This design was run with a modified .lib file in place of the original IHP SG13G2 PDK's. Gate delays, capacitances and power were changed (see the excerpt below), so these are not the results of the original IHP SG13G2. The PDK's .lef, .gds and wire RC files are unchanged.

**src/rtl/dsp_pkg.sv**
```systemverilog
// Shared DSP definitions: data width, 4-ASK slice codes, meter FSM states
// and a saturation helper used by the MER meter datapath.
package dsp_pkg;

    localparam int unsigned DATA_W = 18;          // 1s17 sample / metric width
    localparam int unsigned LVL_W  = DATA_W + 2;  // holds +-3r/2 for any r
    localparam int unsigned DIFF_W = DATA_W + 3;  // dec_var - level without wrap

    typedef logic [1:0] slc_t;

    localparam slc_t SLC_M3 = 2'b00;
    localparam slc_t SLC_M1 = 2'b01;
    localparam slc_t SLC_P1 = 2'b10;
    localparam slc_t SLC_P3 = 2'b11;

    typedef enum logic {
        ST_ACQ   = 1'b0,
        ST_TRACK = 1'b1
    } meter_state_t;

    // Clamp a DIFF_W signed value into the DATA_W signed range.
    function automatic logic signed [DATA_W-1:0] sat_data(input logic signed [DIFF_W-1:0] x);
        if ((&x[DIFF_W-1:DATA_W-1]) || !(|x[DIFF_W-1:DATA_W-1])) begin
            return x[DATA_W-1:0];
        end else if (x[DIFF_W-1]) begin
            return {1'b1, {(DATA_W-1){1'b0}}};
        end else begin
            return {1'b0, {(DATA_W-1){1'b1}}};
        end
    endfunction

endpackage

```
**src/rtl/ask4_slicer.sv**
```systemverilog
// 4-ASK slicer and level reconstruction (purely combinational).
// Ports:
//   dec_var  - decision variable, signed 1s17
//   ref_lvl  - reference level r, signed 1s17
//   slice_c  - decided symbol code (SLC_M3..SLC_P3)
//   level_c  - reconstructed level: -3h, -h, +h, +3h with h = r >>> 1
module ask4_slicer
    import dsp_pkg::*;
(
    input  logic signed [DATA_W-1:0] dec_var,
    input  logic signed [DATA_W-1:0] ref_lvl,
    output slc_t                     slice_c,
    output logic signed [LVL_W-1:0]  level_c
);

    logic signed [LVL_W-1:0] dv_w;
    logic signed [LVL_W-1:0] ref_w;
    logic signed [LVL_W-1:0] half;
    logic signed [LVL_W-1:0] three_half;

    // Thresholds at -r, 0, +r; each region maps to one reconstructed level.
    always_comb begin
        dv_w       = LVL_W'(dec_var);
        ref_w      = LVL_W'(ref_lvl);
        half       = ref_w >>> 1;
        three_half = half + (half <<< 1);
        slice_c    = SLC_M3;
        level_c    = -three_half;
        if (dv_w < -ref_w) begin
            slice_c = SLC_M3;
            level_c = -three_half;
        end else if (dv_w < LVL_W'(0)) begin
            slice_c = SLC_M1;
            level_c = -half;
        end else if (dv_w < ref_w) begin
            slice_c = SLC_P1;
            level_c = half;
        end else begin
            slice_c = SLC_P3;
            level_c = three_half;
        end
    end

endmodule

```
**src/rtl/mer_meter.sv**
```systemverilog
// MER meter for a 4-ASK receiver: picks the symbol-phase sample from a
// 4-deep delay line, slices it, and over windows of 2^ACC_LOG2 symbols
// averages |dec_var| (new reference level) and the squared decision error.
// Optional feature macro: MER_METER_ERR_MEAN_EN adds the err_mean output.
// Ports:
//   sys_clk, reset         - clock, synchronous active-high reset
//   sam_clk_en, sym_clk_en - sample / symbol strobes (sym on every 4th sample)
//   mf_in                  - matched-filter output, signed 1s17
//   phase_sel              - tap (0..3 samples of delay) loaded as dec_var
//   clr                    - restart the current measurement window
//   dec_var, slice, err    - decision variable, decided code, decision error
//   ref_lvl, err_sq_avg    - window-average |dec_var| and squared error
//   win_done, locked       - window-end pulse, first-window-completed flag
//   err_mean               - window-average error (only with the macro)
module mer_meter
    import dsp_pkg::*;
#(
    parameter int unsigned              ACC_LOG2 = 10,
    parameter logic signed [DATA_W-1:0] REF_INIT = 18'sd65536
)(
    input  logic                     sys_clk,
    input  logic                     reset,
    input  logic                     sam_clk_en,
    input  logic                     sym_clk_en,
    input  logic signed [DATA_W-1:0] mf_in,
    input  logic [1:0]               phase_sel,
    input  logic                     clr,
    output logic signed [DATA_W-1:0] dec_var,
    output slc_t                     slice,
    output logic signed [DATA_W-1:0] err,
    output logic signed [DATA_W-1:0] ref_lvl,
    output logic [DATA_W-1:0]        err_sq_avg,
    output logic                     win_done,
    output logic                     locked
`ifdef MER_METER_ERR_MEAN_EN
    ,
    output logic signed [DATA_W-1:0] err_mean
`endif
);

    localparam int unsigned ACC_W = DATA_W + ACC_LOG2;
    localparam int unsigned CNT_W = ACC_LOG2 + 1;
    localparam logic [CNT_W-1:0] CNT_LAST = CNT_W'((1 << ACC_LOG2) - 1);

    meter_state_t state_q;
    meter_state_t state_d;
    logic         locked_d;

    logic signed [DATA_W-1:0] dly1, dly2, dly3;
    logic signed [DATA_W-1:0] tap_c;
    logic                     acc_en;

    logic signed [LVL_W-1:0]    level_c;
    logic signed [DATA_W-1:0]   err_c;
    logic signed [2*DATA_W-1:0] prod_c;
    logic [DATA_W-1:0]          mag_c;
    logic [DATA_W-1:0]          sq_c;

    logic [ACC_W-1:0] mag_acc, sq_acc;
    logic [ACC_W-1:0] mag_sum_c, sq_sum_c, mag_avg_c;
    logic [CNT_W-1:0] cnt;
    logic             win_end_c;
    logic signed [DATA_W-1:0] ref_new_c;
    logic [DATA_W-1:0]        sq_avg_new_c;

    // Tap 0 is the live input; taps 1..3 are the registered history.
    always_comb begin
        tap_c = mf_in;
        case (phase_sel)
            2'd0:    tap_c = mf_in;
            2'd1:    tap_c = dly1;
            2'd2:    tap_c = dly2;
            default: tap_c = dly3;
        endcase
    end

    ask4_slicer u_slicer (
        .dec_var (dec_var),
        .ref_lvl (ref_lvl),
        .slice_c (slice),
        .level_c (level_c)
    );

    // Per-symbol error, magnitude and squared-error contributions.
    always_comb begin
        err_c  = sat_data(DIFF_W'(dec_var) - DIFF_W'(level_c));
        prod_c = err_c * err_c;
        sq_c   = DATA_W'(prod_c >> (DATA_W - 1));
        // Two's-complement negate also yields 2^17 correctly for the most negative input.
        mag_c  = dec_var[DATA_W-1] ? DATA_W'(-dec_var) : DATA_W'(dec_var);
    end

    // Window sums including the current symbol, and the averages taken from them.
    always_comb begin
        mag_sum_c = mag_acc + ACC_W'(mag_c);
        sq_sum_c  = sq_acc + ACC_W'(sq_c);
        mag_avg_c = mag_sum_c >> ACC_LOG2;
        win_end_c = acc_en && !clr && (cnt == CNT_LAST);
        if (|mag_avg_c[ACC_W-1:DATA_W-1]) begin
            ref_new_c = {1'b0, {(DATA_W-1){1'b1}}};
        end else begin
            ref_new_c = DATA_W'(mag_avg_c);
        end
        sq_avg_new_c = DATA_W'(sq_sum_c >> ACC_LOG2);
    end

    // Acquisition FSM: leaves ACQ on the first completed window.
    always_comb begin
        state_d  = state_q;
        locked_d = 1'b0;
        case (state_q)
            ST_ACQ:   if (win_end_c) state_d = ST_TRACK;
            ST_TRACK: state_d = ST_TRACK;
            default:  state_d = ST_ACQ;
        endcase
        locked_d = (state_d == ST_TRACK);
    end

    always_ff @(posedge sys_clk) begin
        if (reset) begin
            state_q <= ST_ACQ;
            locked  <= 1'b0;
        end else begin
            state_q <= state_d;
            locked  <= locked_d;
        end
    end

    // Delay line, decision variable and error pipeline.
    always_ff @(posedge sys_clk) begin
        if (reset) begin
            dly1    <= '0;
            dly2    <= '0;
            dly3    <= '0;
            dec_var <= '0;
            acc_en  <= 1'b0;
            err     <= '0;
        end else begin
            if (sam_clk_en) begin
                dly1 <= mf_in;
                dly2 <= dly1;
                dly3 <= dly2;
            end
            if (sym_clk_en) begin
                dec_var <= tap_c;
            end
            acc_en <= sym_clk_en;
            if (acc_en) begin
                err <= err_c;
            end
        end
    end

    // Window accumulators; clr takes priority over a coinciding symbol.
    always_ff @(posedge sys_clk) begin
        if (reset) begin
            mag_acc    <= '0;
            sq_acc     <= '0;
            cnt        <= '0;
            ref_lvl    <= REF_INIT;
            err_sq_avg <= '0;
            win_done   <= 1'b0;
        end else begin
            win_done <= win_end_c;
            if (clr) begin
                mag_acc <= '0;
                sq_acc  <= '0;
                cnt     <= '0;
            end else if (acc_en) begin
                if (cnt == CNT_LAST) begin
                    mag_acc    <= '0;
                    sq_acc     <= '0;
                    cnt        <= '0;
                    ref_lvl    <= ref_new_c;
                    err_sq_avg <= sq_avg_new_c;
                end else begin
                    mag_acc <= mag_sum_c;
                    sq_acc  <= sq_sum_c;
                    cnt     <= cnt + CNT_W'(1);
                end
            end
        end
    end

`ifdef MER_METER_ERR_MEAN_EN
    logic signed [ACC_W-1:0] em_acc;
    logic signed [ACC_W:0]   em_wide_c;
    logic signed [ACC_W-1:0] em_sum_c;

    // Saturating signed error sum; mean is its arithmetic shift.
    always_comb begin
        em_wide_c = (ACC_W+1)'(em_acc) + (ACC_W+1)'(err_c);
        if (em_wide_c[ACC_W] != em_wide_c[ACC_W-1]) begin
            em_sum_c = {em_wide_c[ACC_W], {(ACC_W-1){~em_wide_c[ACC_W]}}};
        end else begin
            em_sum_c = em_wide_c[ACC_W-1:0];
        end
    end

    always_ff @(posedge sys_clk) begin
        if (reset) begin
            em_acc   <= '0;
            err_mean <= '0;
        end else if (clr) begin
            em_acc <= '0;
        end else if (acc_en) begin
            if (cnt == CNT_LAST) begin
                em_acc   <= '0;
                err_mean <= DATA_W'(em_sum_c >>> ACC_LOG2);
            end else begin
                em_acc <= em_sum_c;
            end
        end
    end
`endif

endmodule

```
**config.mk**
```make
export PLATFORM = ihp-sg13g2
export DESIGN_NAME = mer_meter
export DESIGN_NICKNAME = d
export VERILOG_FILES = /design/src/rtl/dsp_pkg.sv /design/src/rtl/ask4_slicer.sv /design/src/rtl/mer_meter.sv
export SDC_FILE = /design/constraint.sdc
export NUM_CORES = 1
export LEC_CHECK = 0
export BUFFER_PORTS_ARGS = -buffer_cell sg13g2_buf_2
export CAP_MARGIN = 5
export CORE_ASPECT_RATIO = 1.25
export CORE_MARGIN = 20
export CORE_UTILIZATION = 50
export CTS_CLUSTER_DIAMETER = 40
export CTS_CLUSTER_SIZE = 8
export DETAILED_ROUTE_END_ITERATION = 12
export LIB_FILES = /design/modified/sg13g2_stdcell_typ_1p20V_25C.lib
export PLACE_DENSITY = 0.74
export SLEW_MARGIN = 20
export SYNTH_ARGS = -nofsm -noshare
export SYNTH_HDL_FRONTEND = slang
export SYNTH_SLANG_ARGS = --single-unit
```
**constraint.sdc**
```tcl
create_clock -name sys_clk -period 26.5 [get_ports sys_clk]
set_input_delay 5.3 -clock sys_clk [delete_from_list [all_inputs] [get_ports sys_clk]]
set_output_delay 5.3 -clock sys_clk [all_outputs]
set_load 0.05 [all_outputs]
```
**ihp-sg13g2_excerpts/config.mk**
```make
# Some lines of ihp-sg13g2/config.mk
# A value set with ?= is a default, which the design's own settings replace.
export DONT_USE_CELLS += \
sg13g2_lgcp_1 \
sg13g2_sighold \
sg13g2_slgcp_1 \
sg13g2_dfrbp_2
export MIN_ROUTING_LAYER    ?= Metal2
export MAX_ROUTING_LAYER    ?= Metal5
```
**ihp-sg13g2_excerpts/tech.lef**
```lef
# Some lines of ihp-sg13g2/lef/sg13g2_tech.lef
LAYER Metal2
  TYPE ROUTING ;
  DIRECTION VERTICAL ;
  PITCH 0.48 ;
  WIDTH 0.20 ;
END Metal2
LAYER Metal3
  TYPE ROUTING ;
  DIRECTION HORIZONTAL ;
  PITCH 0.42 ;
  WIDTH 0.20 ;
END Metal3
LAYER Metal4
  TYPE ROUTING ;
  DIRECTION VERTICAL ;
  PITCH 0.48 ;
  WIDTH 0.20 ;
END Metal4
LAYER Metal5
  TYPE ROUTING ;
  DIRECTION HORIZONTAL ;
  PITCH 0.42 ;
  WIDTH 0.20 ;
END Metal5
# Some lines of ihp-sg13g2/lef/sg13g2_stdcell.lef
SITE CoreSite
  CLASS CORE ;
  SIZE 0.48 BY 3.78 ;
END CoreSite
```
**ihp-sg13g2_excerpts/setRC.tcl**
```tcl
# Some lines of ihp-sg13g2/setRC.tcl
# kohm/um and pF/um, for estimates until the routed wires are extracted.
set_layer_rc -layer Metal2 -resistance 2.53519E-03 -capacitance 1.69121E-04
set_layer_rc -layer Metal3 -resistance 1.54329E-03 -capacitance 1.82832E-04
set_layer_rc -layer Metal4 -resistance 6.31424E-04 -capacitance 1.66454E-04
set_layer_rc -layer Metal5 -resistance 6.84051E-04 -capacitance 8.57431E-05
set_wire_rc -signal -resistance 2.07259E-03 -capacitance 1.73072E-04
set_wire_rc -clock -resistance 2.48603E-03 -capacitance 1.44812E-04
```
**ihp-sg13g2_excerpts/modified/cells.lib**
```liberty
/* modified .lib: these are not the original PDK's values */
/* An excerpt, not the whole library; the values are the modified ones that the flow read. Cells:
   for some kinds of gate, the type with the most total area after synthesis (run 1). It also covers
   part of the worst setup path after synthesis (run 1). Delay tables are given for some arcs of
   that path, cut to the rows and columns near its slews and loads. Of an arc's conditions, only
   those that set its delay on the path are kept. The other tables are samples, cut to their first
   index points. Other cells, attributes and tables are omitted. */
/* /design/modified/sg13g2_stdcell_typ_1p20V_25C.lib (modified) */
library (sg13g2_stdcell_typ_1p20V_25C) {
  delay_model : table_lookup;
  capacitive_load_unit (1,pf);
  leakage_power_unit : "1pW";
  time_unit : "1ns";
  voltage_unit : "1V";
  input_threshold_pct_fall : 50;
  input_threshold_pct_rise : 50;
  nom_voltage : 1.2;
  output_threshold_pct_fall : 50;
  output_threshold_pct_rise : 50;
  slew_lower_threshold_pct_fall : 20;
  slew_lower_threshold_pct_rise : 20;
  slew_upper_threshold_pct_fall : 80;
  slew_upper_threshold_pct_rise : 80;
  power_lut_template (POWER_7x7ds1) {
    variable_1 : input_transition_time;
    variable_2 : total_output_net_capacitance;
  }
  lu_table_template (TIMING_DELAY_7x7ds1) {
    variable_1 : input_net_transition;
    variable_2 : total_output_net_capacitance;
  }
  power_lut_template (passive_POWER_7x1ds1) {
    variable_1 : input_transition_time;
  }
  cell (sg13g2_a21oi_1) {
    area : 9.072;
    cell_leakage_power : 131.649;
    pin (Y) {
      direction : "output";
      function : "!((A1*A2)+B1)";
      internal_power () {
        related_pin : "B1";
        rise_power (POWER_7x7ds1) {
          index_1 ("0.0186, 0.0966");
          index_2 ("0.001, 0.0234");
          values ( \
            "0.00282212, 0.00338519", \
            "0.00274732, 0.00307201" \
          );
        }
      }
    }
    pin (A1) {
      direction : "input";
      capacitance : 0.00250155;
      rise_capacitance : 0.00247831;
      fall_capacitance : 0.00252479;
    }
    pin (A2) {
      direction : "input";
      capacitance : 0.00253108;
      rise_capacitance : 0.00256953;
      fall_capacitance : 0.00249262;
    }
    pin (B1) {
      direction : "input";
      capacitance : 0.00238898;
      rise_capacitance : 0.0024475;
      fall_capacitance : 0.00233047;
    }
  }
  cell (sg13g2_a221oi_1) {
    area : 14.5152;
    pin (Y) {
      direction : "output";
      function : "!((A1*A2)+(B1*B2)+C1)";
      timing () {
        related_pin : "C1";
        timing_sense : negative_unate;
        timing_type : combinational;
        when : "(!A1 * !A2 * B1 * !B2)";
        cell_fall (TIMING_DELAY_7x7ds1) {
          index_1 ("0.0186, 0.0966");
          index_2 ("0.001, 0.0234, 0.039");
          values ( \
            "0.0188746, 0.0574943, 0.0834945", \
            "0.0376847, 0.0924315, 0.120514" \
          );
        }
      }
    }
    pin (A1) {
      direction : "input";
      capacitance : 0.00246224;
      rise_capacitance : 0.00244124;
      fall_capacitance : 0.00248324;
    }
    pin (A2) {
      direction : "input";
      capacitance : 0.00249205;
      rise_capacitance : 0.00253213;
      fall_capacitance : 0.00245198;
    }
    pin (B1) {
      direction : "input";
      capacitance : 0.00242736;
      rise_capacitance : 0.00242045;
      fall_capacitance : 0.00243427;
    }
    pin (B2) {
      direction : "input";
      capacitance : 0.00250709;
      rise_capacitance : 0.00256076;
      fall_capacitance : 0.00245343;
    }
    pin (C1) {
      direction : "input";
      capacitance : 0.0023704;
      rise_capacitance : 0.0024347;
      fall_capacitance : 0.0023061;
    }
  }
  cell (sg13g2_and2_1) {
    area : 9.072;
    cell_leakage_power : 169.26;
    pin (X) {
      direction : "output";
      function : "(A*B)";
    }
    pin (A) {
      direction : "input";
      capacitance : 0.00188149;
      rise_capacitance : 0.00188283;
      fall_capacitance : 0.00188015;
    }
    pin (B) {
      direction : "input";
      capacitance : 0.00187673;
      rise_capacitance : 0.00191623;
      fall_capacitance : 0.00183723;
    }
  }
  cell (sg13g2_and4_1) {
    area : 14.5152;
    pin (X) {
      direction : "output";
      function : "(A*B*C*D)";
      timing () {
        related_pin : "A";
        timing_sense : positive_unate;
        timing_type : combinational;
        cell_fall (TIMING_DELAY_7x7ds1) {
          index_1 ("0.0186, 0.0966");
          index_2 ("0.001, 0.0234, 0.039");
          values ( \
            "0.0584617, 0.110891, 0.142941", \
            "0.091341, 0.144965, 0.177158" \
          );
        }
      }
    }
    pin (A) {
      direction : "input";
      capacitance : 0.00175363;
      rise_capacitance : 0.00174374;
      fall_capacitance : 0.00176352;
    }
    pin (B) {
      direction : "input";
      capacitance : 0.00184688;
      rise_capacitance : 0.00187239;
      fall_capacitance : 0.00182137;
    }
    pin (C) {
      direction : "input";
      capacitance : 0.00184348;
      rise_capacitance : 0.00187588;
      fall_capacitance : 0.00181108;
    }
    pin (D) {
      direction : "input";
      capacitance : 0.00184937;
      rise_capacitance : 0.00188875;
      fall_capacitance : 0.00180998;
    }
  }
  cell (sg13g2_buf_1) {
    area : 7.2576;
    cell_leakage_power : 124.658;
    pin (X) {
      direction : "output";
      function : "A";
    }
    pin (A) {
      direction : "input";
      capacitance : 0.00196915;
      rise_capacitance : 0.00199468;
      fall_capacitance : 0.00194362;
    }
  }
  cell (sg13g2_buf_4) {
    area : 14.5152;
    pin (X) {
      direction : "output";
      function : "A";
      timing () {
        related_pin : "A";
        timing_sense : positive_unate;
        timing_type : combinational;
        cell_fall (TIMING_DELAY_7x7ds1) {
          index_1 ("0.0186, 0.0966, 0.174");
          index_2 ("0.001, 0.0936, 0.156");
          values ( \
            "0.0786802, 0.159574, 0.204194", \
            "0.125805, 0.207969, 0.252787", \
            "0.156901, 0.241694, 0.286472" \
          );
        }
      }
    }
    pin (A) {
      direction : "input";
      capacitance : 0.00322087;
      rise_capacitance : 0.0033575;
      fall_capacitance : 0.00308425;
    }
  }
  cell (sg13g2_dfrbpq_1) {
    area : 48.9888;
    cell_leakage_power : 1128.24;
    pin (Q) {
      direction : "output";
      function : "IQ";
      timing () {
        related_pin : "CLK";
        timing_sense : non_unate;
        timing_type : rising_edge;
        cell_fall (TIMING_DELAY_7x7ds1) {
          index_1 ("0.0186, 0.0966");
          index_2 ("0.039, 0.0648, 0.108");
          values ( \
            "0.192547, 0.237679, 0.313198", \
            "0.222466, 0.267574, 0.342974" \
          );
        }
      }
    }
    pin (CLK) {
      direction : "input";
      capacitance : 0.0025758;
      rise_capacitance : 0.0027615;
      fall_capacitance : 0.00235916;
      internal_power () {
        rise_power (passive_POWER_7x1ds1) {
          index_1 ("0.0186, 0.0966, 0.174");
          values ( \
            "0.0140294, 0.0135388, 0.0135724" \
          );
        }
      }
    }
    pin (D) {
      direction : "input";
      capacitance : 0.00132025;
      rise_capacitance : 0.00131086;
      fall_capacitance : 0.00132964;
    }
    pin (RESET_B) {
      direction : "input";
      capacitance : 0.00473059;
      rise_capacitance : 0.00473983;
      fall_capacitance : 0.00472289;
    }
    ff (IQ,IQN) {
      clear : "RESET_B'";
      clocked_on : "CLK";
      next_state : "D";
    }
  }
  cell (sg13g2_inv_1) {
    area : 5.4432;
    cell_leakage_power : 81.2741;
    pin (Y) {
      direction : "output";
      function : "!(A)";
      timing () {
        related_pin : "A";
        timing_sense : negative_unate;
        timing_type : combinational;
        cell_rise (TIMING_DELAY_7x7ds1) {
          index_1 ("0.0186, 0.0966, 0.174");
          index_2 ("0.001, 0.0234, 0.039");
          values ( \
            "0.0195365, 0.0806521, 0.12173", \
            "0.0378417, 0.12101, 0.163725", \
            "0.0469863, 0.152978, 0.200675" \
          );
        }
      }
    }
    pin (A) {
      direction : "input";
      capacitance : 0.00220794;
      rise_capacitance : 0.00224778;
      fall_capacitance : 0.0021681;
    }
  }
  cell (sg13g2_mux2_1) {
    area : 18.144;
    cell_leakage_power : 266.046;
    pin (X) {
      direction : "output";
      function : "(!S*A0)+(S*A1)";
      timing () {
        related_pin : "S";
        timing_sense : negative_unate;
        timing_type : combinational;
        when : "(A0 * !A1)";
        cell_fall (TIMING_DELAY_7x7ds1) {
          index_1 ("0.0186, 0.0966, 0.174");
          index_2 ("0.001, 0.0234");
          values ( \
            "0.182961, 0.270183", \
            "0.227029, 0.314156", \
            "0.255111, 0.342082" \
          );
        }
      }
    }
    pin (A0) {
      direction : "input";
      capacitance : 0.00275274;
      rise_capacitance : 0.00279478;
      fall_capacitance : 0.0027107;
    }
    pin (A1) {
      direction : "input";
      capacitance : 0.00285576;
      rise_capacitance : 0.00289763;
      fall_capacitance : 0.0028139;
    }
    pin (S) {
      direction : "input";
      capacitance : 0.00499981;
      rise_capacitance : 0.00504562;
      fall_capacitance : 0.00495399;
    }
  }
  cell (sg13g2_nand2_1) {
    area : 7.2576;
    cell_leakage_power : 89.3702;
    pin (Y) {
      direction : "output";
      function : "!(A*B)";
      timing () {
        related_pin : "B";
        timing_sense : negative_unate;
        timing_type : combinational;
        cell_fall (TIMING_DELAY_7x7ds1) {
          index_1 ("0.0186, 0.0966");
          index_2 ("0.001, 0.0234");
          values ( \
            "0.0329572, 0.120485", \
            "0.0561127, 0.155156" \
          );
        }
      }
    }
    pin (A) {
      direction : "input";
      capacitance : 0.00294365;
      rise_capacitance : 0.00298619;
      fall_capacitance : 0.0029011;
    }
    pin (B) {
      direction : "input";
      capacitance : 0.00303768;
      rise_capacitance : 0.00315795;
      fall_capacitance : 0.0029174;
    }
  }
  cell (sg13g2_nor2_1) {
    area : 7.2576;
    cell_leakage_power : 159.213;
    pin (Y) {
      direction : "output";
      function : "!(A+B)";
    }
    pin (A) {
      direction : "input";
      capacitance : 0.00273661;
      rise_capacitance : 0.00271096;
      fall_capacitance : 0.00276226;
    }
    pin (B) {
      direction : "input";
      capacitance : 0.00262715;
      rise_capacitance : 0.00269349;
      fall_capacitance : 0.00256081;
    }
  }
  cell (sg13g2_nor4_1) {
    area : 10.8864;
    pin (Y) {
      direction : "output";
      function : "!(A+B+C+D)";
      timing () {
        related_pin : "B";
        timing_sense : negative_unate;
        timing_type : combinational;
        cell_rise (TIMING_DELAY_7x7ds1) {
          index_1 ("0.0186, 0.0966");
          index_2 ("0.001, 0.0234");
          values ( \
            "0.100985, 0.343813", \
            "0.123792, 0.367737" \
          );
        }
      }
    }
    pin (A) {
      direction : "input";
      capacitance : 0.00268807;
      rise_capacitance : 0.00265716;
      fall_capacitance : 0.00271898;
    }
    pin (B) {
      direction : "input";
      capacitance : 0.0027027;
      rise_capacitance : 0.00269448;
      fall_capacitance : 0.00271091;
    }
    pin (C) {
      direction : "input";
      capacitance : 0.0026751;
      rise_capacitance : 0.00268755;
      fall_capacitance : 0.00266263;
    }
    pin (D) {
      direction : "input";
      capacitance : 0.00254933;
      rise_capacitance : 0.00263201;
      fall_capacitance : 0.00246666;
    }
  }
  cell (sg13g2_o21ai_1) {
    area : 9.072;
    cell_leakage_power : 146.902;
    pin (Y) {
      direction : "output";
      function : "!((A1+A2)*B1)";
      timing () {
        related_pin : "B1";
        timing_sense : negative_unate;
        timing_type : combinational;
        when : "(!A1 * A2)";
        cell_fall (TIMING_DELAY_7x7ds1) {
          index_1 ("0.0186, 0.0966");
          index_2 ("0.001, 0.0234, 0.039");
          values ( \
            "0.0406082, 0.16681, 0.252281", \
            "0.0682539, 0.219324, 0.306081" \
          );
        }
      }
    }
    pin (A1) {
      direction : "input";
      capacitance : 0.0030344;
      rise_capacitance : 0.00311776;
      fall_capacitance : 0.00295103;
    }
    pin (A2) {
      direction : "input";
      capacitance : 0.00300654;
      rise_capacitance : 0.00317479;
      fall_capacitance : 0.00283829;
    }
    pin (B1) {
      direction : "input";
      capacitance : 0.00288867;
      rise_capacitance : 0.00296966;
      fall_capacitance : 0.00280768;
    }
  }
  cell (sg13g2_or2_1) {
    area : 9.072;
    cell_leakage_power : 256.216;
    pin (X) {
      direction : "output";
      function : "(A+B)";
    }
    pin (A) {
      direction : "input";
      capacitance : 0.00251812;
      rise_capacitance : 0.00250849;
      fall_capacitance : 0.00252775;
    }
    pin (B) {
      direction : "input";
      capacitance : 0.00234306;
      rise_capacitance : 0.00239594;
      fall_capacitance : 0.00229018;
    }
  }
  cell (sg13g2_or4_1) {
    area : 14.5152;
    pin (X) {
      direction : "output";
      function : "(A+B+C+D)";
      timing () {
        related_pin : "C";
        timing_sense : positive_unate;
        timing_type : combinational;
        cell_fall (TIMING_DELAY_7x7ds1) {
          index_1 ("0.0186, 0.0966, 0.174");
          index_2 ("0.001, 0.0234, 0.039");
          values ( \
            "0.147952, 0.225061, 0.262258", \
            "0.17076, 0.248437, 0.285484", \
            "0.189776, 0.268213, 0.305305" \
          );
        }
      }
    }
    pin (A) {
      direction : "input";
      capacitance : 0.00263961;
      rise_capacitance : 0.00265304;
      fall_capacitance : 0.00262617;
    }
    pin (B) {
      direction : "input";
      capacitance : 0.00254709;
      rise_capacitance : 0.0025829;
      fall_capacitance : 0.0025113;
    }
    pin (C) {
      direction : "input";
      capacitance : 0.00251368;
      rise_capacitance : 0.00256568;
      fall_capacitance : 0.00246169;
    }
    pin (D) {
      direction : "input";
      capacitance : 0.00242994;
      rise_capacitance : 0.0025363;
      fall_capacitance : 0.00232357;
    }
  }
  cell (sg13g2_tiehi) {
    area : 7.2576;
    cell_leakage_power : 79.5506;
    pin (L_HI) {
      direction : "output";
      function : "1";
    }
  }
  cell (sg13g2_xnor2_1) {
    area : 14.5152;
    cell_leakage_power : 204.505;
    pin (Y) {
      direction : "output";
      function : "!(A^B)";
      timing () {
        related_pin : "B";
        timing_sense : positive_unate;
        timing_type : combinational;
        when : "A";
        cell_rise (TIMING_DELAY_7x7ds1) {
          index_1 ("0.0186, 0.0966");
          index_2 ("0.001, 0.0234");
          values ( \
            "0.0673912, 0.133547", \
            "0.0993277, 0.166975" \
          );
        }
      }
      internal_power () {
        related_pin : "B";
        rise_power (POWER_7x7ds1) {
          index_1 ("0.0186, 0.0966");
          index_2 ("0.001, 0.0234, 0.039");
          values ( \
            "0.00532962, 0.00530747, 0.00518656", \
            "0.0051037, 0.00520933, 0.00518366" \
          );
        }
      }
    }
    pin (A) {
      direction : "input";
      capacitance : 0.00432878;
      rise_capacitance : 0.00435433;
      fall_capacitance : 0.00430322;
    }
    pin (B) {
      direction : "input";
      capacitance : 0.003918;
      rise_capacitance : 0.0039344;
      fall_capacitance : 0.0039016;
    }
  }
}
```
The following results are with the modified .lib, not the original.
# == Yosys cells after proc, flatten, opt, wreduce, memory -nomap -nowiden ==
# Index checks and enable logic that the tools add are counted.
# op_classes
n_lt_le_gt_ge,3
eq_ne,3
n_bitwise,2
n_mul,1
n_mux,16
add_sub_neg,9
n_reduce_logical,10
# ops
operator,count
18-bit two-way mux,4
28-bit by 18-bit adder with 28-bit output,2
28-bit two-way mux,2
18-bit case mux with 3 select lines,1
20-bit two-way mux,2
18-bit by 18-bit multiplier with 35-bit output,1
18-bit by 20-bit subtractor with 21-bit output,1
18-bit by 20-bit < comparator with 1-bit output,1
16-bit negator with 20-bit output,1
17-bit negator with 20-bit output,1
20-bit negator,1
16-bit by 17-bit adder with 18-bit output,1
"18-bit by 1-bit < comparator with 1-bit output, second input constant",1
18-bit < comparator,1
18-bit negator,1
17-bit two-way mux,1
"11-bit by 1-bit adder with 11-bit output, second input constant",1
"11-bit by 10-bit == test with 1-bit output, second input constant",1
11-bit two-way mux,1
2-bit two-way mux,2
4-bit AND reduction,1
4-bit OR reduction,1
3-bit AND reduction,1
"2-bit by 1-bit == test with 1-bit output, second input constant",1
other kinds (9),13
# word_totals
wordCells,57
input_bits,25
output_inout_bits,76
register_bits,195

# == Depth between registers and ports, before layout ==
# Gate-level depths: netlist (run 1).
# logic_depth
depth_word,12
ltp_mapped,79
depth_no_buf,53

# == Cells and area by module ==
# A second synthesis (run 1) with hierarchy kept.
# hier_totals
hier_cells,5983
area_unflattened_um2,68046.9
# modules_own_cells
module,seq_area_each_um2,cells_each,area_per_inst_um2,instances
mer_meter,9552.8,5471,63081.4,1
ask4_slicer,0.0,512,4965.4,1

# == Worst setup path after synthesis (run 1) ==
# No wires, ideal clock.
# synth_timing
path_type,register to register
startpoint,register ref_lvl[3]
endpoint,register err_sq_avg[12]
period_less_slack_ns,8.532
setup_time_ns,0.096
path_stages_with_launch,77
t_arrival_ns,8.436
path_buffers,25
t_required_ns,26.404
slack_ns,17.968
cell_sequence,dfrbpq_1 > buf_16 > or4_1 > buf_4 > buf_8 > nor4_1 > mux2_1 > and4_1 > buf_1 > o21ai_1 > o21ai_1 > o21ai_1 > buf_2 > buf_8 > nand3_1 > a221oi_1 > buf_8 > and3_2 > (+41 left out) > a21oi_2 > o21ai_1 > buf_2 > a21oi_2 > o21ai_1 > a21oi_1 > o21ai_1 > a221oi_1 > o21ai_1 > a21o_1 > a221oi_1 > nor2_1 > buf_2 > and4_1 > buf_2 > xnor2_1 > nand2_1 > a21oi_1
# synth_via
elab_chain_len,11
word_cells_on_any_way,18
cone_classes,add/sub: 6; mul: 1; order compare: 2; mux: 5; reduce/logical: 4
# synth_rtl
element,line_no,source
"start, declared",mer_meter.sv:31,"output logic signed [DATA_W-1:0] ref_lvl,"
"start signal, assigned",mer_meter.sv:174,ref_lvl <= ref_new_c;
branches (longest 3 deep; another with 20-bit negator),n/a,
20-bit two-way mux (*),ask4_slicer.sv:29,if (dv_w < -ref_w) begin
18-bit by 20-bit subtractor with 21-bit output (*),mer_meter.sv:86,err_c = sat_data(DIFF_W'(dec_var) - DIFF_W'(level_c));
4-bit OR reduction,dsp_pkg.sv:23,if ((&x[DIFF_W-1:DATA_W-1]) || !(|x[DIFF_W-1:DATA_W-1])) begin
1-bit zero test,dsp_pkg.sv:23,
1-bit logical OR,dsp_pkg.sv:23,
18-bit two-way mux (*),dsp_pkg.sv:23,
18-bit by 18-bit multiplier with 35-bit output (*),mer_meter.sv:87,prod_c = err_c * err_c;
28-bit by 18-bit adder with 28-bit output (*),mer_meter.sv:96,sq_sum_c = sq_acc + ACC_W'(sq_c);
"end signal, assigned",mer_meter.sv:175,err_sq_avg <= sq_avg_new_c;
"end, declared",mer_meter.sv:32,"output logic [DATA_W-1:0] err_sq_avg,"
# Every way passes the cells marked *.
# A chain may end at the register's enable or synchronous reset.

# == Worst setup path in the final report (run 1) ==
# layout_timing
startpoint,register ref_lvl[3]
endpoint,register err_sq_avg[17]
# The elaborated chain is that of the path after synthesis.

# == Use of the excerpt's cells after synthesis (run 1) ==
# synth_cells_by_type
lib_cell,count,total_area_um2
dfrbpq_1,195,9552.8
xnor2_1,446,6473.8
a21oi_1,508,4608.6
o21ai_1,484,4390.8
nor2_1,599,4347.3
nand2_1,572,4151.3
buf_1,471,3418.3
a221oi_1,135,1959.6
mux2_1,97,1760.0
buf_4,103,1495.1
and2_1,141,1279.2
nor4_1,66,718.5
inv_1,122,664.1
or2_1,64,580.6
and4_1,34,493.5
or4_1,24,348.4
tiehi,1,7.3
types not in the excerpt (26),1546,17598.9
all cells,5608,63847.9

# == Cell delays on the worst setup path before layout (run 1) ==
# No wires, ideal clock.
# synth_launch
path_type,register to register
launch_clk_at_ns,0.0000
# synth_path_arcs
lib_cell,pins,edges,in_slew_ns,fanout,load_pF,arc_delay_ns,t_out_ns
dfrbpq_1,CLK->Q,rise->fall,0.0000,2,0.0646,0.2302,0.2302
buf_16,A->X,fall->fall,0.1591,9,0.0258,0.1570,0.3872
or4_1,C->X,fall->fall,0.0334,1,0.0031,0.1595,0.5466
buf_4,A->X,fall->fall,0.0383,2,0.0126,0.1007,0.6474
buf_8,A->X,fall->fall,0.0321,10,0.0289,0.1000,0.7473
nor4_1,B->Y,fall->rise,0.0338,1,0.0050,0.1493,0.8967
mux2_1,S->X,rise->fall,0.1350,2,0.0047,0.2552,1.1518
and4_1,A->X,fall->fall,0.0539,1,0.0019,0.0756,1.2274
buf_1,A->X,fall->fall,0.0201,3,0.0072,0.0864,1.3138
o21ai_1,B1->Y,fall->rise,0.0408,1,0.0030,0.0536,1.3674
o21ai_1,B1->Y,rise->fall,0.0960,2,0.0059,0.1010,1.4684
o21ai_1,A1->Y,fall->rise,0.0788,1,0.0023,0.1306,1.5990
(+53 left out),n/a,n/a,n/a,n/a,n/a,n/a,n/a
o21ai_1,A2->Y,fall->rise,0.0485,1,0.0024,0.1065,7.5114
a221oi_1,A1->Y,rise->fall,0.0871,2,0.0057,0.0788,7.5901
o21ai_1,A1->Y,fall->rise,0.0670,1,0.0024,0.1254,7.7155
a21o_1,A2->X,rise->rise,0.0854,2,0.0068,0.0986,7.8141
a221oi_1,C1->Y,rise->fall,0.0327,1,0.0028,0.0255,7.8396
nor2_1,A->Y,fall->rise,0.0512,1,0.0023,0.0544,7.8940
buf_2,A->X,rise->rise,0.0377,7,0.0191,0.1172,8.0112
and4_1,C->X,rise->rise,0.0639,1,0.0023,0.1444,8.1556
buf_2,A->X,rise->rise,0.0340,3,0.0091,0.0956,8.2512
xnor2_1,B->Y,rise->rise,0.0394,1,0.0032,0.0823,8.3336
nand2_1,B->Y,rise->fall,0.0591,1,0.0025,0.0512,8.3848
a21oi_1,A2->Y,fall->rise,0.0491,1,0.0013,0.0509,8.4356
# synth_capture
t_arrival_ns,8.4356
t_required_ns,26.4036
slack_ns,17.9680

The following results are with the modified .lib, not the original.
==> results of run 1 <==
-- final cells by class --
cell class | instances | area (µm²)
fillers | 7754 | 62500
multi-input cells | 4425 | 45500
clock buffers | 52 | 2250
tie cells | 196 | 1420
flip-flops and latches | 195 | 9550
inverters | 126 | 693
repair buffers | 466 | 3560
-- registers in the layout (all words and copies together) (netlist names), 17 cells and up --
name	cells
dly3	18
err	18
dec_var	18
dly1	18
ref_lvl	17
mag_acc	28
dly2	18
err_sq_avg	18
sq_acc	28
-- path summary, 6_finish.rpt --
kind                            cells after the start  slack (ns)              to          start
worst min-delay path                                2        0.23   err_sq_avg[7]  err_sq_avg[7]
worst max register to register                     57       15.30  err_sq_avg[17]     ref_lvl[3]
worst min register to register                      2        0.23   err_sq_avg[7]  err_sq_avg[7]
worst max-delay path                               57       15.30  err_sq_avg[17]     ref_lvl[3]
-- through the flow --
stage	cell area, µm²	utilization	hold WS [ns]	cells
3_5_place_dp	60700	0.484	0.226	5408
2_1_floorplan	65300	-	0.210	5802
6_report	63000	0.502	0.228	5460
3_3_place_gp	60700	0.484	0.214	5408
5_1_grt	63000	0.502	0.246	5460
4_1_cts	63000	0.502	0.232	5460
-- tightest hold or removal path: cells and delay by family (launching register included) --
family / cells / cell delay [ns]
flip-flops: 1 / 0.14
AO/OA/AOI/OAI: 1 / 0.04
AND/OR/NAND/NOR: 1 / 0.03
-- cell families (layout without fill, tap and decap cells) --
kind of cell	Yosys count	count (layout)
other	2	196
buffers and inverters	986	644
and+or+nand+nor	2305	2305
AOI/OAI and AO/OA	1401	1401
muxes	117	117
xor gates and xnor gates	602	602
DFF	195	195
-- layer usage --
metal   vias to the layer above  GRT usage  part of all wire
Metal3                     1877      0.179              0.41
Metal5                        -   0.000174            0.0026
Metal2                    17400      0.291              0.47
Metal1                    18500          -                 -
Metal4                       55     0.0153              0.11
-- cell usage in the layout (no fill, tap or decap), types with 38 or more instances in the layout --
master and n:
a21o_1 149, a21oi_1 508, a221oi_1 135, a22oi_1 117
and2_1 141, and3_1 53, buf_1 367, buf_16 49
buf_2 102, dfrbpq_1 195, inv_1 122, mux2_1 97
nand2_1 572, nand2b_1 150, nand3_1 219, nand4_1 70
nor2_1 599, nor2b_1 66, nor3_1 146, nor4_1 66
o21ai_1 484, or2_1 64, or3_1 38, tiehi 195
xnor2_1 446, xor2_1 156
-- synthesized netlist by cell type, types with 3 or more instances --
cell type,instances
and4_1,34
mux2_1,97
nor2b_1,66
xor2_1,156
a21o_1,149
or2_1,64
or4_1,24
nand3b_1,24
nor4_1,66
nand2_2,7
nor3_1,146
a21oi_1,508
buf_1,471
a21oi_2,8
nor2_1,599
nand2b_1,150
nor2_2,3
nand2_1,572
xnor2_1,446
and3_1,53
o21ai_1,484
a22oi_1,117
and3_2,7
buf_8,36
dfrbpq_1,195
nor4_2,11
inv_2,4
and2_1,141
buf_2,248
nand3_1,219
inv_1,122
buf_4,103
a221oi_1,135
or3_1,38
nor3_2,9
mux4_1,18
nand4_1,70
==> impl_metrics.ini, run 1 <==
[drt]
totalWireLength_um = 148000
avgViaCountPerCell = 6.94
first_pass_iters = 5
vias = 37900
dr_wl_metal4_um = 16200
metal2Wirelength_um = 70200
routedWlPerCell_um = 27.2
drc = 0
drt_iter0_drc = 3200
ant_nets = 0
metal3_length_um = 61600

[final_layout]
fin_nets = 5484
antennaDiodeCount = 0
syn2layout_area_growth_pct = -1.38
drive_above_1_share = 0.0374

[critical_path]
cp_top_family = compound AO/OA/AOI/OAI gates
cpMostUsedCell = o21ai_1
cp_max_fo = 8
critPathLaunchType = register
critPathArrivalTime_ns = 11.50
cp.required_ns = 26.79
crit_slowest_cell = o21ai_1
cpPeakStageDelay_ns = 0.51
end_kind = register
crit_type = reg -> reg
path_buf_inv = 5

[placed_design]
dp_hpwl_um = 122000
portBuffers = 99
gp_congestion = 0.568
pre_cts_slack_ns = 15.53

[min_path]
hold_class = reg -> reg

[floorplanning]
io_pins = 101
initial_core_util = 0.509
tap_cells = 0
rows = 104
die_w_um = 360
core_um2 = 125000
die_h_um = 440
die_area_um2 = 158000

[clock_tree]
cts_root_buf = buf_16
cts_made_buffers = 49
worstSkewPairLatency_ns = 0.41
h-tree-depth = 5
cts_resized = 0
numClockSinks = 195
post-cts-setup-buffers = 0
cts-hold-fix-buffers = 0
tritoncts = built
clockBufferDepth = 3
path_clk_slew_ns = 0.03

[logic_synthesis]
synth_compound_area_frac = 0.223
ys.flop_type = dfrbpq_1
yosysTopAreaCellShare = 0.150
synth.distinct_cells = 43
synth_comb_area_leader = simple AND/OR/NAND/NOR gates
yosys_warnings = 1
avgSynthCellArea_um2 = 11.4
ys_ff_latch = 195
synth_area_um2 = 63900
synth_largest_area_cell = dfrbpq_1
synth_mux_area_frac = 0.0389
syn_inst = 5608
synthSimpleGateAreaFrac = 0.314
yosysSeqAreaShare = 0.150
synth_area_leaders = dfrbpq_1 15%, xnor2_1 10%, a21oi_1 7.2%
synth-xor-area-share = 0.137

[timing]
slew_headroom = 0.669
fin_tns_setup_ns = 0
worst_pin_slew_ns = 0.830
fanout_violations = 1
fmax_mhz = 89.3
period_share = 0.423
finalMaxSlewViolations = 0
setup_violations = 0
worst_slack_ns = 15.30
final-hold-violation-count = 0
finalCriticalPeriod_ns = 11.20
rsz0062_at_grt = no
fin_skew_ns = 0.0370

[outcome]
violations = max-fanout violations
outcome = complete, but fails checks

[global_route]
grt_usage = 0.119
antenna_found_initial = 1
grt_pass1_vias = 35000
grt_first_pass_wirelength_um = 228000
overflow = 0
grt_max_degree = 17

[job]
cap_violations = 0
Power of run 1 is not shown: default switching activity piles up to over one toggle a cycle in this logic, so the estimate is an artifact.
==> run 2, diff against run 1 <==
==> constraint.sdc (replaced) <==
create_clock -name sys_clk -period 11.2 [get_ports sys_clk]
set_input_delay 2.24 -clock sys_clk [delete_from_list [all_inputs] [get_ports sys_clk]]
set_output_delay 2.24 -clock sys_clk [all_outputs]
set_load 0.05 [all_outputs]
The following results are with the modified .lib, not the original.
==> run 2 against run 1 <==
Against the previous run:
- critical endpoint is now err_sq_avg[15]
- the run still ends with max-fanout violations unresolved
- design area up 0.40%
- cell count rose by 0.53%
- sequential cell count stayed put
- sequential share of layout area decreased by 0.061 points
==> impl_metrics.ini, run 2 (synthesis gave the netlist of run 1 again) <==
[outcome]
outcome = complete, but fails checks
violations = max-fanout violations

[timing]
fanout_violations = 1
rsz0062_at_grt = no
finalMaxSlewViolations = 0
setup_violations = 0
slew_headroom = 0.669
worst_pin_slew_ns = 0.831
fmax_mhz = 97.2
final-hold-violation-count = 0
fin_skew_ns = 0.0233
period_share = 0.919
fin_tns_setup_ns = 0
finalCriticalPeriod_ns = 10.29

[clock_tree]
path_clk_slew_ns = 0.03
numClockSinks = 195
tritoncts = built
h-tree-depth = 5
clockBufferDepth = 3
cts_root_buf = buf_16
worstSkewPairLatency_ns = 0.40
cts_made_buffers = 49
cts-hold-fix-buffers = 0

[min_path]
hold_class = reg -> reg
holdPathStages = 2
hold_end = state_q
hold_start = state_q

[job]
cap_violations = 0

[final_layout]
drive_above_1_share = 0.0397
antennaDiodeCount = 0
largestRegisters = mag_acc x28, sq_acc x28
syn2layout_area_growth_pct = -0.986
fill_cells = 7801
final_common_cell = nor2_1
mostFrequentLayoutCells = 599 x nor2_1, 572 x nand2_1, 508 x a21oi_1, 484 x o21ai_1, 446 x xnor2_1
fin_nets = 5513

[critical_path]
timing.rr.start = ref_lvl[1]
cp.required_ns = 11.50
cpPeakStageDelay_ns = 0.35
ff2ff_path_depth = 61
cpMostUsedCell = o21ai_1
crit_type = reg -> reg
critPathLaunchType = register
cp_max_fo = 8
critPathArrivalTime_ns = 10.58
crit_path_start = ref_lvl[1]
r2r-end = err_sq_avg[15]
reg2reg_slack_ns = 0.91
end_kind = register
crit_slowest_cell = a221oi_1

[drt]
routedWlPerCell_um = 27.3
ant_nets = 0
first_pass_iters = 5
totalWireLength_um = 150000
vias = 37900
avgViaCountPerCell = 6.91
drt_iter0_drc = 3068
drc = 0

[floorplanning]
io_pins = 101
initial_core_util = 0.509
die_h_um = 440
rows = 104
die_area_um2 = 158000
core_um2 = 125000
die_w_um = 360
tap_cells = 0

[global_route]
grt_pass1_vias = 34700
grt_first_pass_wirelength_um = 229000
overflow = 0
grt_max_degree = 17
grt_usage = 0.119
antenna_found_initial = 1

[placed_design]
dp_hpwl_um = 123000
gp_congestion = 0.558
portBuffers = 99
run 2: layout make-up:
type / instances / area (µm²) / area share
Clock buffer: 52 / 2250 / 0.0356
Timing Repair Buffer: 495 / 3790 / 0.0600
Tie cell: 196 / 1420 / 0.0225
Sequential cell: 195 / 9550 / 0.151
Inverter: 126 / 693 / 0.0110
Multi-Input combinational cell: 4425 / 45500 / 0.720
run 2: worst max path at each step:
stage / to / slack, ns / cells past startpoint
2_1_floorplan: err_sq_avg[12] / 2.67 / 76
3_3_place_gp: err_sq_avg[15] / 0.68 / 60
3_5_place_dp: err_sq_avg[15] / 0.37 / 58
4_1_cts: err_sq_avg[15] / 0.29 / 58
5_1_grt: err_sq_avg[15] / 0.01 / 63
6_report: err_sq_avg[15] / 0.91 / 61
run 2: metrics by stage:
| stage | area (µm²) | hold WS, ns | cells | util | worst slack, ns |
|---|---|---|---|---|---|
| 2_1_floorplan | 65300 | 0.210 | 5802 | - | 2.67 |
| 3_3_place_gp | 60800 | 0.213 | 5414 | 0.484 | 0.679 |
| 3_5_place_dp | 60800 | 0.222 | 5414 | 0.484 | 0.367 |
| 4_1_cts | 63000 | 0.229 | 5466 | 0.502 | 0.290 |
| 5_1_grt | 63200 | 0.243 | 5489 | 0.504 | 0.0100 |
| 6_report | 63200 | 0.226 | 5489 | 0.504 | 0.911 |
run 2: worst max-delay path: cells and delay by family (launching register included):
| family | cells | cell delay, ns |
|---|---|---|
| flops | 1 | 0.17 |
| buf+inv | 10 | 2.02 |
| compound gates | 31 | 4.64 |
| simple gates | 17 | 2.77 |
| mux | 2 | 0.45 |
| xor+xnor | 1 | 0.14 |
run 2: what timing repair did:
item                       4_1_cts  5_1_grt
setup endpoints to repair        0       28
gates resized for setup          0        6
setup buffers                    0       23
run 2: layer usage:
metal	track usage	vias up	wire (µm)
Metal1	-	18600	-
Metal2	0.293	17300	72100
Metal3	0.178	1943	61900
Metal4	0.0159	52	15400
Metal5	0.000413	-	431
Power of run 2 is left out for the same reason.
==> run 3, diff against run 2 <==
--- a/config.mk
+++ b/config.mk
@@ -9,12 +9,12 @@
 export CAP_MARGIN = 5
 export CORE_ASPECT_RATIO = 1.25
 export CORE_MARGIN = 20
-export CORE_UTILIZATION = 50
+export CORE_UTILIZATION = 56
 export CTS_CLUSTER_DIAMETER = 40
 export CTS_CLUSTER_SIZE = 8
 export DETAILED_ROUTE_END_ITERATION = 12
 export LIB_FILES = /design/modified/sg13g2_stdcell_typ_1p20V_25C.lib
-export PLACE_DENSITY = 0.74
+export PLACE_DENSITY = 0.8
 export SLEW_MARGIN = 20
 export SYNTH_ARGS = -nofsm -noshare
 export SYNTH_HDL_FRONTEND = slang
The following results are with the modified .lib, not the original.
==> run 3 against run 2 <==
Against the previous run:
- count of clock-buffer cells in the layout unchanged
- critical endpoint is now sq_acc[27]
- maximum frequency decreased by 1.2%
- sequential cell count unchanged
- the run still ends with max-fanout violations unresolved
==> impl_metrics.ini, run 3 (synthesis gave the netlist of run 1 again) <==
[floorplanning]
io_pins = 101
rows = 99
tap_cells = 0
die_h_um = 418
die_w_um = 342
die_area_um2 = 143000
core_um2 = 113000
initial_core_util = 0.566

[critical_path]
path_buf_inv = 8
cp_max_fo = 8
cp.required_ns = 11.49
cpMostUsedCell = o21ai_1
critPathArrivalTime_ns = 10.69
critPathLaunchType = register
cp_top_family = compound AO/OA/AOI/OAI gates
crit_slowest_cell = a221oi_1
end_kind = register
cpPeakStageDelay_ns = 0.51
crit_type = reg -> reg

[clock_tree]
h-tree-depth = 5
path_clk_slew_ns = 0.03
clockBufferDepth = 3
worstSkewPairLatency_ns = 0.39
cts_root_buf = buf_16
cts-hold-fix-buffers = 0
tritoncts = built
numClockSinks = 195
cts_made_buffers = 49

[final_layout]
antennaDiodeCount = 0
drive_above_1_share = 0.0385
final_core_util = 0.560
fin_nets = 5506
largestRegisters = mag_acc x28, sq_acc x28
mostFrequentLayoutCells = 599 x nor2_1, 572 x nand2_1, 508 x a21oi_1, 484 x o21ai_1, 446 x xnor2_1
syn2layout_area_growth_pct = -1.09
final_common_cell = nor2_1

[drt]
dr_wl_metal4_um = 17700
metal2Wirelength_um = 68900
avgViaCountPerCell = 6.96
drc = 0
ant_nets = 0
vias = 38100
routedWlPerCell_um = 26.8
first_pass_iters = 5
drt_iter0_drc = 3385
metal3_length_um = 60300
totalWireLength_um = 147000

[placed_design]
portBuffers = 99
dp_hpwl_um = 120000
gp_congestion = 0.579

[timing]
holdWs_ns = 0.227
worst_pin_slew_ns = 0.777
finalCriticalPeriod_ns = 10.41
finalMaxSlewViolations = 0
fmax_mhz = 96.1
final-hold-violation-count = 0
slew_headroom = 0.690
fin_skew_ns = 0.0239
period_share = 0.929
fanout_violations = 1
setup_violations = 0

[min_path]
hold_class = reg -> reg

[outcome]
outcome = complete, but fails checks
violations = max-fanout violations

[global_route]
grt_first_pass_wirelength_um = 227000
grt_max_degree = 17
overflow = 0
antenna_found_initial = 0
grt_usage = 0.130
grt_pass1_vias = 34700

[job]
cap_violations = 0
run 3: changes by cell type in the layout (fill, tap and decap cells not counted):
cell,before,now
buf_2,113,107
buf_1,385,384
mux2_2,3,2
mux2_1,96,97
run 3: worst paths after layout:
check	from	end	slack, ns	cells after the start
worst max register to register	ref_lvl[3]	sq_acc[27]	0.79	60
worst max-delay path	ref_lvl[3]	sq_acc[27]	0.79	60
worst min-delay path	err_sq_avg[8]	err_sq_avg[8]	0.23	2
worst min register to register	err_sq_avg[8]	err_sq_avg[8]	0.23	2
run 3: area by class of cell:
| cell class | count | area (µm²) |
|---|---|---|
| clock buffer | 52 | 2250 |
| fill | 6602 | 49600 |
| inverter | 126 | 693 |
| multi-input combinational | 4425 | 45500 |
| timing repair buffer | 488 | 3730 |
| tie | 196 | 1420 |
| sequential | 195 | 9550 |
run 3: what timing repair did:
item,in CTS,in global routing
setup endpoints to repair,0,22
setup buffers,0,19
gates resized for setup,0,3
run 3: routing by layer:
metal   up-vias  share of wire  track usage
Metal1    18600              -            -
Metal2    17300           0.47        0.325
Metal3     2204           0.41        0.189
Metal4       40           0.12       0.0230
Metal5        -         0.0014    0.0000477
run 3: worst reg2reg max path: cells and delay by family, from the launching register on:
family / cells / stage delay (ns)
flip-flops: 1 / 0.17
buffers and inverters: 8 / 1.36
multiplexers: 4 / 1.12
AO/OA/AOI/OAI: 26 / 3.99
AND/OR/NAND/NOR: 14 / 2.16
XOR/XNOR: 8 / 1.50
run 3: metrics by stage:
stage / setup TNS, ns / area, µm² / instances / setup WS, ns
global placement: 0 / 60700 / 5411 / 0.895
global route: -0.0171 / 63200 / 5482 / -0.0100
finish: 0 / 63200 / 5482 / 0.792
CTS: 0 / 63000 / 5463 / 0.435
detailed placement: 0 / 60700 / 5411 / 0.527
floorplan: 0 / 65300 / 5802 / 2.67
Power of run 3 is left out for the same reason.
